<file path="src/rtl/seg_scan_pkg.sv">
// Shared encodings for the 7-segment scan scheduler: scan states,
// active-low segment glyphs and active-low anode selects.
package seg_scan_pkg;

  typedef enum logic {
    BLANK = 1'b0,
    SHOW  = 1'b1
  } scan_state_t;

  // Segment order is {a,b,c,d,e,f,g}; a 0 lights the segment
  localparam logic [6:0] SEG_BLANK = 7'b1111111;
  localparam logic [6:0] SEG_HEX_0 = 7'b0000001;
  localparam logic [6:0] SEG_HEX_1 = 7'b1001111;
  localparam logic [6:0] SEG_HEX_2 = 7'b0010010;
  localparam logic [6:0] SEG_HEX_3 = 7'b0000110;
  localparam logic [6:0] SEG_HEX_4 = 7'b1001100;
  localparam logic [6:0] SEG_HEX_5 = 7'b0100100;
  localparam logic [6:0] SEG_HEX_6 = 7'b0100000;
  localparam logic [6:0] SEG_HEX_7 = 7'b0001111;
  localparam logic [6:0] SEG_HEX_8 = 7'b0000000;
  localparam logic [6:0] SEG_HEX_9 = 7'b0000100;
  localparam logic [6:0] SEG_HEX_A = 7'b0001000;
  localparam logic [6:0] SEG_HEX_B = 7'b1100000;
  localparam logic [6:0] SEG_HEX_C = 7'b0110001;
  localparam logic [6:0] SEG_HEX_D = 7'b1000010;
  localparam logic [6:0] SEG_HEX_E = 7'b0110000;
  localparam logic [6:0] SEG_HEX_F = 7'b0111000;

  localparam logic [3:0] AN_OFF  = 4'b1111;
  localparam logic [3:0] AN_DIG0 = 4'b1110;
  localparam logic [3:0] AN_DIG1 = 4'b1101;
  localparam logic [3:0] AN_DIG2 = 4'b1011;
  localparam logic [3:0] AN_DIG3 = 4'b0111;

  function automatic logic [3:0] anode_for(input logic [1:0] idx);
    logic [3:0] an;
    an = AN_OFF;
    case (idx)
      2'd0: an = AN_DIG0;
      2'd1: an = AN_DIG1;
      2'd2: an = AN_DIG2;
      2'd3: an = AN_DIG3;
      default: an = AN_OFF;
    endcase
    return an;
  endfunction

endpackage

</file>
<file path="src/rtl/seg_hex_decoder.sv">
// Combinational hex nibble to active-low 7-segment glyph.
module seg_hex_decoder
  import seg_scan_pkg::*;
(
  input  logic [3:0] nibble,
  output logic [6:0] segments
);

  always_comb begin
    segments = SEG_BLANK;
    case (nibble)
      4'h0: segments = SEG_HEX_0;
      4'h1: segments = SEG_HEX_1;
      4'h2: segments = SEG_HEX_2;
      4'h3: segments = SEG_HEX_3;
      4'h4: segments = SEG_HEX_4;
      4'h5: segments = SEG_HEX_5;
      4'h6: segments = SEG_HEX_6;
      4'h7: segments = SEG_HEX_7;
      4'h8: segments = SEG_HEX_8;
      4'h9: segments = SEG_HEX_9;
      4'hA: segments = SEG_HEX_A;
      4'hB: segments = SEG_HEX_B;
      4'hC: segments = SEG_HEX_C;
      4'hD: segments = SEG_HEX_D;
      4'hE: segments = SEG_HEX_E;
      4'hF: segments = SEG_HEX_F;
      default: segments = SEG_BLANK;
    endcase
  end

endmodule

</file>
<file path="src/rtl/seg_scan_scheduler.sv">
// 4-digit multiplexed 7-segment scan with blanking dead-time and a shadow
// load buffer committed at frame boundaries. Optional SEG_SCAN_BRIGHTNESS_EN adds PWM dimming.
module seg_scan_scheduler
  import seg_scan_pkg::*;
#(
  parameter int SLOT_CYCLES  = 262144,
  parameter int BLANK_CYCLES = 1024,
  parameter int CNT_W        = 20
) (
  input  logic        clock_100Mhz,
  input  logic        reset,
  input  logic        load_valid,
  output logic        load_ready,
  input  logic [15:0] load_data,
  input  logic [3:0]  load_mask,
`ifdef SEG_SCAN_BRIGHTNESS_EN
  input  logic [3:0]  brightness,
`endif
  output logic        frame_tick,
  output logic [6:0]  C,
  output logic [3:0]  D
);

  localparam logic [CNT_W-1:0] SLOT_LAST  = CNT_W'(SLOT_CYCLES - 1);
  localparam logic [CNT_W-1:0] BLANK_LAST = CNT_W'(BLANK_CYCLES - 1);
  localparam scan_state_t      RESET_STATE = (BLANK_CYCLES == 0) ? SHOW : BLANK;

  logic [CNT_W-1:0] slot_cnt;
  logic [1:0]       digit_idx;
  scan_state_t      state_q, state_d;
  logic [15:0]      active_data, pending_data;
  logic [3:0]       active_mask, pending_mask;
  logic             pending_full;
  logic             slot_wrap, frame_end, duty_on;
  logic [3:0]       active_nibble, d_next;
  logic [6:0]       hex_seg, c_next;

  assign slot_wrap     = (slot_cnt == SLOT_LAST);
  assign frame_end     = slot_wrap && (digit_idx == 2'd3);
  assign frame_tick    = frame_end;
  assign load_ready    = !pending_full;
  assign active_nibble = active_data[{digit_idx, 2'b00} +: 4];

  seg_hex_decoder u_hex (
    .nibble   (active_nibble),
    .segments (hex_seg)
  );

  always_ff @(posedge clock_100Mhz or posedge reset) begin
    if (reset) begin
      slot_cnt  <= '0;
      digit_idx <= 2'd0;
    end else if (slot_wrap) begin
      slot_cnt  <= '0;
      digit_idx <= digit_idx + 2'd1;
    end else begin
      slot_cnt  <= slot_cnt + CNT_W'(1);
    end
  end

  // Commit wins over accept: a load landing on the frame boundary waits a full frame
  always_ff @(posedge clock_100Mhz or posedge reset) begin
    if (reset) begin
      pending_full <= 1'b0;
      pending_data <= '0;
      pending_mask <= '0;
      active_data  <= '0;
      active_mask  <= '0;
    end else if (frame_end && pending_full) begin
      active_data  <= pending_data;
      active_mask  <= pending_mask;
      pending_full <= 1'b0;
    end else if (load_valid && load_ready) begin
      pending_data <= load_data;
      pending_mask <= load_mask;
      pending_full <= 1'b1;
    end
  end

`ifdef SEG_SCAN_BRIGHTNESS_EN
  logic [3:0] pwm_cnt;

  always_ff @(posedge clock_100Mhz or posedge reset) begin
    if (reset) pwm_cnt <= 4'd0;
    else       pwm_cnt <= pwm_cnt + 4'd1;
  end

  assign duty_on = (pwm_cnt <= brightness);
`else
  assign duty_on = 1'b1;
`endif

  always_ff @(posedge clock_100Mhz or posedge reset) begin
    if (reset) state_q <= RESET_STATE;
    else       state_q <= state_d;
  end

  // Masked digits blank their segments too, so a dark digit never drives C
  always_comb begin
    state_d = state_q;
    c_next  = SEG_BLANK;
    d_next  = AN_OFF;
    if (BLANK_CYCLES == 0) begin
      state_d = SHOW;
    end else begin
      case (state_q)
        BLANK:   if (slot_cnt == BLANK_LAST) state_d = SHOW;
        SHOW:    if (slot_wrap) state_d = BLANK;
        default: state_d = BLANK;
      endcase
    end
    if (state_q == SHOW && active_mask[digit_idx]) begin
      c_next = hex_seg;
      if (duty_on) d_next = anode_for(digit_idx);
    end
  end

  always_ff @(posedge clock_100Mhz or posedge reset) begin
    if (reset) begin
      C <= SEG_BLANK;
      D <= AN_OFF;
    end else begin
      C <= c_next;
      D <= d_next;
    end
  end

endmodule

</file>
<file path="config.mk">
export PLATFORM = asap7
export DESIGN_NAME = seg_scan_scheduler
export DESIGN_NICKNAME = d
export VERILOG_FILES = /design/src/rtl/seg_scan_pkg.sv /design/src/rtl/seg_hex_decoder.sv /design/src/rtl/seg_scan_scheduler.sv
export SDC_FILE = /design/constraint.sdc
export NUM_CORES = 1
export LEC_CHECK = 0
export BUFFER_PORTS_ARGS = -buffer_cell BUFx2_ASAP7_75t_R
export CAP_MARGIN = 15
export CORE_AREA = 1 1 11.6 11.8
export CORNER = BC
export DETAILED_ROUTE_END_ITERATION = 16
export DIE_AREA = 0 0 12.6 12.8
export PLACE_DENSITY = 0.73
export SLEW_MARGIN = 20
export SYNTH_ARGS = -nofsm -noshare
export SYNTH_HDL_FRONTEND = slang
export SYNTH_SLANG_ARGS = --single-unit
</file>
<file path="constraint.sdc">
# times in ps, capacitances in fF
create_clock -name clock_100Mhz -period 260 [get_ports clock_100Mhz]
set_input_delay 26 -clock clock_100Mhz [delete_from_list [all_inputs] [get_ports clock_100Mhz]]
set_output_delay 26 -clock clock_100Mhz [all_outputs]
set_load 1 [all_outputs]
</file>
==> results of run 1 <==
-- routing by layer --
layer | wire (um) | part of all wire
M7 | 0 | 0
M6 | 0 | 0
M5 | 20 | 0.023
M4 | 56 | 0.065
M3 | 435 | 0.51
M2 | 343 | 0.40
-- stage by stage --
| step | total power [W] | hold WS [ps] | setup slack, ps | cells |
|---|---|---|---|---|
| 2_1_floorplan | 0.000384 | 30.4 | 19.2 | 413 |
| 3_3_place_gp | 0.000396 | 39.9 | 20.6 | 525 |
| 3_5_place_dp | 0.000397 | 39.7 | 18.6 | 525 |
| 4_1_cts | 0.000694 | 0.544 | -8.62 | 567 |
| 5_1_grt | 0.000721 | 1.33 | -16.5 | 588 |
| 6_report | 0.000697 | 6.15 | -8.00 | 588 |
-- cell type report --
| class | instances | share of cell area |
|---|---|---|
| multi-input cells | 205 | 0.331 |
| flip-flops and latches | 75 | 0.422 |
| clock buffers | 13 | 0.0227 |
| inverters | 44 | 0.0290 |
| tie cells | 75 | 0.0487 |
| clock inverters | 2 | 0.00260 |
| well taps | 78 | 0.0338 |
| repair buffers | 96 | 0.110 |
-- flip-flops by register name, indices dropped and copies added, names as in the netlist --
name,flops
D,4
pending_full,1
pending_mask,4
active_data,16
state_q,1
C,7
digit_idx,2
active_mask,4
slot_cnt,20
pending_data,16
-- worst min path at each step --
stage                              from          endpoint  slack, ps
after global placement            reset    active_mask[1]         40
after floorplan              load_valid      pending_full         30
final                        load_valid      pending_full          6
after CTS                 load_data[11]  pending_data[11]        0.5
after detailed placement          reset    active_mask[1]         40
after global routing         load_valid      pending_full          1
-- cell usage after synthesis, drive strengths merged, types with 2 or more instances --
cell	instances
AOI211	5
AND2	12
INV	44
AO211	6
OR3	17
XNOR2	2
DFFASRHQN	75
XOR2	12
NAND2	49
AND3	3
OA21	43
AO21	6
BUF	14
NOR2	4
AO221	3
OA211	11
OR4	7
AND4	3
OR5	2
OAI21	7
OR2	8
-- critical path, stage by stage (launching register included) --
cell	delay, ps
DFFASRHQNx1	45
OR5x2	41
OR4x2	34
OR3x2	25
OR3x4	32
INVx2	6
BUFx3	12
-- logic make-up after synthesis --
group | after synthesis | share of synthesized area
AO/OA/AOI/OAI | 84 | 0.189
XOR/XNOR | 14 | 0.0415
buffers and inverters | 58 | 0.0612
flip-flops | 75 | 0.525
other | 1 | 0.000808
AND/OR/NAND/NOR | 107 | 0.182
-- power groups by stage --
stage	sequential, W	combinational (W)	clock (W)
after CTS	0.000327	0.0000677	0.000300
after global placement	0.000336	0.0000597	0
after floorplan	0.000336	0.0000474	0
after detailed placement	0.000336	0.0000601	0
final	0.000327	0.0000745	0.000296
after global routing	0.000328	0.0000796	0.000314
-- timing repair --
action                                  in CTS  in global routing
endpoints found under the hold margin       29                 19
endpoints found under the setup margin       1                  1
pin swaps                                    4                  1
resized for setup                            3                  0
hold buffers                                23                 19
cloned                                       0                  0
setup buffers                                4                  2
==> flow_metrics.tcl, run 1 <==
set metrics [dict create \
    outcome "finished with violations" \
    violations "negative setup slack" \
    p_leak_nw 35.6 \
    p_clk_frac 0.424 \
    ys_seq_elements 75 \
    min_path_cells 3 \
    dieArea_um2 161 \
    period_needed_ps 268 \
    period_share 1.03 \
    fin_skew_ps 4.30 \
    first_pass_iters 4 \
    drc_errors 0 \
    wire_per_inst_um 1.46 \
    cts-htree-levels 3 \
    syn_area_per_cell_um2 0.160 \
    area_delta_synth_final_pct 24.5 \
    maxSlewHeadroom 0.703 \
    syn_area_um2 54.1 \
    core_area_um2 111 \
    drive_above_1_share 0.418 \
    utilization 0.608 \
    power_switching_w 0.000196 \
    p_per_area_nw_per_um2 10300 \
    grtUsagem3 0.133 \
    final_nets 529 \
    fill_cells 558 \
    clk_latency_ps 47 \
    vias_per_cell 5.88 \
    dp_hpwl_um 592 \
    start_util 0.488 \
    grt_usage 0.0674 \
    grt_overflow 0 \
    clkSlewWorstSetupHoldPaths_ps 26 \
    grtUsagem4 0.0221 \
    num_vias 3457 \
    startpoint "slot_cnt[2]" \
    fin_setup_tns_ps -8.00 \
    critical_path_class "flip-flop to output pin" \
    final_area_um2 67.4 \
    grt_pass1_vias 3206 \
    slew_violations 0 \
    combPwrFrac 0.107 \
    rows 39 \
    synthArstFlopShare 1.00 \
    final_cell_mix "BUFx2, DFFASRHQNx1, TIEHIx1" \
    routed_wl_um 856 \
    root_buffer "BUFx2" \
    rsz0062_at_grt "yes" \
    grt_pass1_wl_um 1440 \
    grt.busiest_layer "M2" \
    ff2ff_path_depth 7 \
    sequentialPowerShare 0.469 \
    cell_internal_pwr_w 0.000501 \
    io_buffer_count 35 \
    die_w_um 12.6 \
    startpoint_type "flip-flop" \
    multi_input_area_um2 22.3 \
    synth.area.top_cells "DFFASRHQNx1, OA21x2, NAND2x1" \
    cts_made_buffers 9 \
    synthFlopType "DFFASRHQNx1" \
    setup_violations 1 \
    yosysSeqAreaShare 0.525 \
    cp_max_fo 2 \
    cts_tree "done" \
    yosysWarnings 1 \
    clock_sinks 75 \
    swShare 0.281 \
    max_clock_freq_mhz 3730 \
    final_antenna_net_count 0 \
    final_common_cell "BUFx2" \
    postPlaceCellArea_um2 62.1 \
    synth_top_area_frac 0.525 \
    crit_end "frame_tick" \
    worstPathRequired_ps 234 \
    synth_cell_type_count 32 \
    syn_inst 339 \
    r2r_end "active_data[10]" \
    die_height_um 12.8 \
    worst_pin_slew_ps 95.0 \
    r2r_start "slot_cnt[2]" \
    grt.m2_usage 0.152 \
    regArea_um2 28.4 \
    io_pins 36 \
    finalWorstSetupSlack_ps -8.00 \
    antenna_cells 0 \
    worstSetupEndpointType "output pin" \
    worstPathArrival_ps 242 \
    yosysTopAreaCell "DFFASRHQNx1" \
    gp_congestion 0.542 \
    drtIter0Drc 86 \
    worst-r2r-setup-slack_ps 19 \
    grt_max_degree 40 \
    hp-class "input pin to flip-flop" \
    ir_worst_vdd_uv 3910 \
    finalHoldViolCount 0 \
    clockBufferDepth 2 \
    maxCapViolations 0 \
]
No activity file was read; power rests on OpenSTA's default activity.
==> run 2, diff against run 1 <==
ABC_AREA = 1   (was unset)
CORE_AREA = 1 1 12.2 12.4   (was 1 1 11.6 11.8)
DIE_AREA = 0 0 13.2 13.4   (was 0 0 12.6 12.8)
==> run 2 against run 1 <==
Net effect: the run now ends clean; largest power group unchanged; utilization is 0.68 points lower; sequential power is 21% higher; clock power is 11% higher; synthesized cell count is 20% higher; count of clock-buffer cells in the layout is 1 lower; sequential share of layout area is 3.8 points lower; wire length is 2.7% higher.
==> flow_metrics.tcl, run 2 <==
set metrics [dict create \
    vias_per_cell 5.55 \
    num_vias 3660 \
    worstPathRequired_ps 234 \
    preCtsSetupSlack_ps 31.9 \
    finalWorstSetupSlack_ps 16.4 \
    regMostFlops "slot_cnt" \
    cell_internal_pwr_w 0.000605 \
    clockBufferDepth 2 \
    fin_setup_tns_ps 0 \
    maxSlewHeadroom 0.521 \
    finalHoldViolCount 0 \
    worstPathArrival_ps 218 \
    yosysSeqAreaShare 0.468 \
    drtIter0Drc 70 \
    critical_path_class "flip-flop to output pin" \
    antenna_cells 0 \
    outcome "complete, no violations" \
    fin_skew_ps 3.50 \
    area_delta_synth_final_pct 21.7 \
    yosysWarnings 1 \
    reg_top3 "slot_cnt: 20 flops, active_data: 16 flops, pending_data: 16 flops" \
    cts_made_buffers 9 \
    die_w_um 13.2 \
    combPwrFrac 0.180 \
    drc_errors 0 \
    utilization 0.601 \
    maxCapViolations 0 \
    grt_pass1_wl_um 1540 \
    routed_wl_um 879 \
    period_needed_ps 244 \
    synth_top_area_frac 0.468 \
    worstSetupEndpointType "output pin" \
    power_w 0.000886 \
    io_buffer_count 35 \
    ys_seq_elements 75 \
    cp_max_fo 6 \
    wire_per_inst_um 1.33 \
    r2r_end "active_data[0]" \
    final_cell_mix "DFFASRHQNx1, TIEHIx1, BUFx2" \
    slew_violations 0 \
    hp-class "input pin to async pin" \
    largest_register_ff_count 20 \
    yosysTopAreaCell "DFFASRHQNx1" \
    worst-r2r-setup-slack_ps 21 \
    sequentialPowerShare 0.447 \
    placedCellCount 592 \
    start_util 0.494 \
    syn_area_per_cell_um2 0.149 \
    dieArea_um2 177 \
    rows 41 \
    grt_usage 0.0649 \
    p_leak_nw 37.7 \
    clkSlewWorstSetupHoldPaths_ps 18 \
    clock_sinks 75 \
    r2r_start "slot_cnt[0]" \
    synthFlopType "DFFASRHQNx1" \
    max_clock_freq_mhz 4110 \
    ir_worst_vdd_uv 5120 \
    die_height_um 13.4 \
    startpoint_type "flip-flop" \
    final_antenna_net_count 0 \
    final_nets 595 \
    cts-htree-levels 3 \
    rsz0062_at_grt "no" \
    setup_violations 0 \
    yosysMostFrequentCell "DFFASRHQNx1" \
    cts_resized 0 \
    root_buffer "BUFx4" \
    synth.area.top_cells "DFFASRHQNx1, NOR2x1, OAI21x1" \
    cts_tree "done" \
    p_per_area_nw_per_um2 12000 \
    clk_latency_ps 47 \
    synthArstFlopShare 1.00 \
    syn_area_um2 60.8 \
    period_share 0.937 \
    gp_congestion 0.517 \
    synth_common_cells "DFFASRHQNx1, INVx1, NOR2x1" \
    layoutNonFillerInstCount 659 \
    p_clk_frac 0.373 \
    worst_pin_slew_ps 153 \
    first_pass_iters 2 \
    core_area_um2 123 \
    grt_overflow 0 \
    grt_pass1_vias 3531 \
    io_pins 36 \
    syn_inst 408 \
    power_switching_w 0.000280 \
    ff2ff_path_depth 10 \
    grt_max_degree 42 \
    dp_hpwl_um 645 \
    swShare 0.317 \
    synth_cell_type_count 31 \
    drive_above_1_share 0.303 \
]
==> run 2: changes by cell type after synthesis, sizes merged, moves of 6 or more <==
cell,previous run,this run
OR2,8,0
OR4,7,1
NAND3,1,22
OAI21,7,35
OR3,17,1
OA21,43,3
OA211,11,0
AO21,6,29
NOR2,4,53
AO211,6,0
INV,44,76
AOI21,0,13
==> run 2: metrics by stage <==
stage                     instance area [um^2]  hold slack [ps]
after floorplan                           64.0             28.9
after global placement                    68.2             40.4
after detailed placement                  68.2             40.8
after CTS                                 71.6            0.450
after global routing                      74.0             5.31
final                                     74.0             2.04
==> run 2: layout make-up <==
| class | count | area (um^2) |
|---|---|---|
| Fill cell | 621 | 49.1 |
| Sequential cell | 75 | 28.4 |
| Multi-Input combinational cell | 241 | 27.2 |
| Timing Repair Buffer | 94 | 7.30 |
| Inverter | 76 | 3.46 |
| Tie cell | 75 | 3.28 |
| Tap cell | 82 | 2.39 |
| Clock buffer | 12 | 1.62 |
| Clock inverter | 4 | 0.335 |
==> run 2: power by group through the flow <==
| stage | logic (W) | registers (W) | clock network, W |
|---|---|---|---|
| 4_1_cts | 0.000153 | 0.000396 | 0.000334 |
| 3_3_place_gp | 0.000144 | 0.000405 | 0 |
| 6_report | 0.000159 | 0.000396 | 0.000330 |
| 2_1_floorplan | 0.000132 | 0.000403 | 0 |
| 5_1_grt | 0.000170 | 0.000398 | 0.000348 |
| 3_5_place_dp | 0.000146 | 0.000405 | 0 |
==> run 2: worst max-delay path: stages, from the launching register on <==
cell and delay, ps:
DFFASRHQNx1 53, NOR2x2 18, NAND2x2 18, NOR2x2 16, NAND3x2 22, NOR3x2 21, BUFx2 19
==> run 2: kinds of logic after synthesis <==
| family | synth area share |
|---|---|
| flops | 0.468 |
| simple gates | 0.267 |
| buf+inv | 0.0844 |
| xor+xnor | 0.0369 |
| compound gates | 0.143 |
| other cells | 0.000719 |
==> run 2: layer usage <==
layer	global-route usage	routed length (um)
M2	0.149	347
M6	0	0
M5	0.0230	21
M3	0.125	445
M7	0	0
M4	0.0225	64
==> run 2: how the worst max path moves through the flow <==
stage / slack [ps] / startpoint / to / cells after the start
detailed placement: 32 / slot_cnt[0] / active_data[0] / 9
floorplan: 25 / reset / C[0] / 1
global route: 3 / slot_cnt[0] / frame_tick / 6
CTS: 4 / slot_cnt[0] / frame_tick / 6
global placement: 37 / slot_cnt[0] / active_data[9] / 9
finish: 16 / slot_cnt[0] / frame_tick / 6
==> run 2: what timing repair did <==
item | in CTS | in global routing
setup endpoints to repair | 0 | 1
setup buffers | 0 | 11
hold buffers | 20 | 20
hold endpoints to repair | 20 | 20
==> run 3, diff against run 2 <==
CAP_MARGIN = unset   (was 15)
PLACE_DENSITY = 0.69   (was 0.73)
==> run 3 against run 2 <==
Net effect: first-iteration DRC count rose by 21%; via count fell by 2.2%; clock skew rose by 0.085 ps; clock power fell by 13%; critical path depth rose by 2; combinational power barely moved; worst hold slack improved by 0.64 ps; largest cell class unchanged.
==> flow_metrics.tcl, run 3 (synthesis gave the netlist of run 2 again) <==
set metrics [dict create \
    core_area_um2 123 \
    worstHoldStart "load_data[13]" \
    preCtsSetupSlack_ps 17.0 \
    wire_per_inst_um 1.31 \
    die_w_um 13.2 \
    critical_path_class "flip-flop to flip-flop" \
    grt_pass1_wl_um 1510 \
    gp_congestion 0.516 \
    drive_above_1_share 0.290 \
    dp_hpwl_um 618 \
    grt_max_degree 42 \
    finalHoldViolCount 0 \
    rows 41 \
    outcome "complete, no violations" \
    r2r_start "slot_cnt[0]" \
    worst-r2r-setup-slack_ps 12 \
    fin_skew_ps 3.58 \
    ff2ff_path_depth 8 \
    reg_top3 "slot_cnt: 20 flops, active_data: 16 flops, pending_data: 16 flops" \
    worst_pin_slew_ps 129 \
    utilization 0.590 \
    vias_per_cell 5.52 \
    setup_violations 0 \
    area_delta_synth_final_pct 19.5 \
    max_clock_freq_mhz 4020 \
    routed_wl_um 851 \
    clkSlewWorstSetupHoldPaths_ps 19 \
    final_cell_mix "DFFASRHQNx1, TIEHIx1, BUFx2" \
    whs_endpoint "pending_data[13]" \
    r2r_end "active_data[12]" \
    rsz0062_at_grt "no" \
    p_leak_nw 35.8 \
    fill_cells 660 \
    num_vias 3580 \
    finalWorstSetupSlack_ps 11.5 \
    clockBufferDepth 2 \
    min_path_cells 3 \
    power_w 0.000842 \
    fin_setup_tns_ps 0 \
    final_antenna_net_count 0 \
    worstPathArrival_ps 282 \
    slew_violations 0 \
    largest_register_ff_count 20 \
    clock_sinks 75 \
    p_per_area_nw_per_um2 11600 \
    period_needed_ps 248 \
    hp-class "input pin to flip-flop" \
    cts_tree "done" \
    cts_made_buffers 9 \
    root_buffer "BUFx4" \
    drtIter0Drc 85 \
    cts-htree-levels 3 \
    clk_latency_ps 48 \
    worstSetupEndpointType "flip-flop" \
    io_buffer_count 35 \
    maxSlewHeadroom 0.597 \
    worstPathRequired_ps 293 \
    first_pass_iters 4 \
    maxCapViolations 0 \
    dieArea_um2 177 \
    period_share 0.956 \
    grt_overflow 0 \
    antenna_cells 0 \
    ir_worst_vdd_uv 4240 \
    die_height_um 13.4 \
    cp_max_fo 21 \
    grt_usage 0.0639 \
    grt_pass1_vias 3406 \
    io_pins 36 \
    drc_errors 0 \
    startpoint_type "flip-flop" \
    start_util 0.494 \
    final_nets 584 \
    regMostFlops "slot_cnt" \
]
[run 3: cell count changes in the layout (fill, tap and decap cells not counted)]
cell and change:
BUFx6f -2, BUFx12 -2, INVx5 +1, BUFx3 -8
[run 3: critical path, stage by stage (launching register included)]
cell and delay [ps]:
DFFASRHQNx1 54, NOR2x2 19, NAND2x2 17, NOR2x2 21, NAND3x2 23, NOR2x2 18
NAND2x2 42, OAI21x1 18, NAND2x2 12
[run 3: area by class of cell]
class / count / area [um^2] / area share
flip-flops and latches: 75 / 28.4 / 0.391
multi-input cells: 241 / 27.2 / 0.374
repair buffers: 83 / 6.24 / 0.0859
inverters: 76 / 3.46 / 0.0476
tie cells: 75 / 3.28 / 0.0452
well taps: 82 / 2.39 / 0.0329
clock buffers: 11 / 1.22 / 0.0169
clock inverters: 5 / 0.437 / 0.00602
[run 3: repair_timing]
item | 4_1_cts | 5_1_grt
setup buffers | 1 | 0
endpoints found under the hold margin | 33 | 11
resized for setup | 0 | 0
setup endpoints to repair | 1 | 0
hold buffers | 28 | 11
[run 3: per-stage QoR]
| stage | hold WS, ps | cell area [um^2] | cells |
|---|---|---|---|
| after global placement | 40.7 | 68.1 | 592 |
| after floorplan | 28.9 | 64.0 | 482 |
| after detailed placement | 40.6 | 68.1 | 592 |
| final | 2.68 | 72.7 | 648 |
| after CTS | 0.0805 | 71.9 | 637 |
| after global routing | 0.125 | 72.7 | 648 |
[run 3: worst max path at each step]
stage / start / endpoint / slack [ps] / cells past startpoint
after global routing: slot_cnt[0] / active_data[13] / 0.5 / 8
final: slot_cnt[0] / active_data[12] / 12 / 8
after CTS: slot_cnt[0] / frame_tick / 13 / 6
after detailed placement: slot_cnt[0] / active_data[12] / 17 / 8
after global placement: slot_cnt[0] / active_data[13] / 25 / 8
after floorplan: reset / C[0] / 25 / 1
[run 3: per-layer routing]
layer | vias to the layer above | GRT usage | wire, um
M3 | 128 | 0.121 | 416
M7 | - | 0 | 0
M2 | 1949 | 0.148 | 353
M5 | 0 | 0.0223 | 19
M6 | 0 | 0 | 0
M1 | 1482 | - | -
M4 | 21 | 0.0245 | 61
[run 3: power breakdown]
| group | switching (W) | internal (W) | total [W] |
|---|---|---|---|
| logic | 0.0000876 | 0.0000710 | 0.000159 |
| registers | 0.0000322 | 0.000364 | 0.000396 |
| clock network | 0.000162 | 0.000126 | 0.000288 |
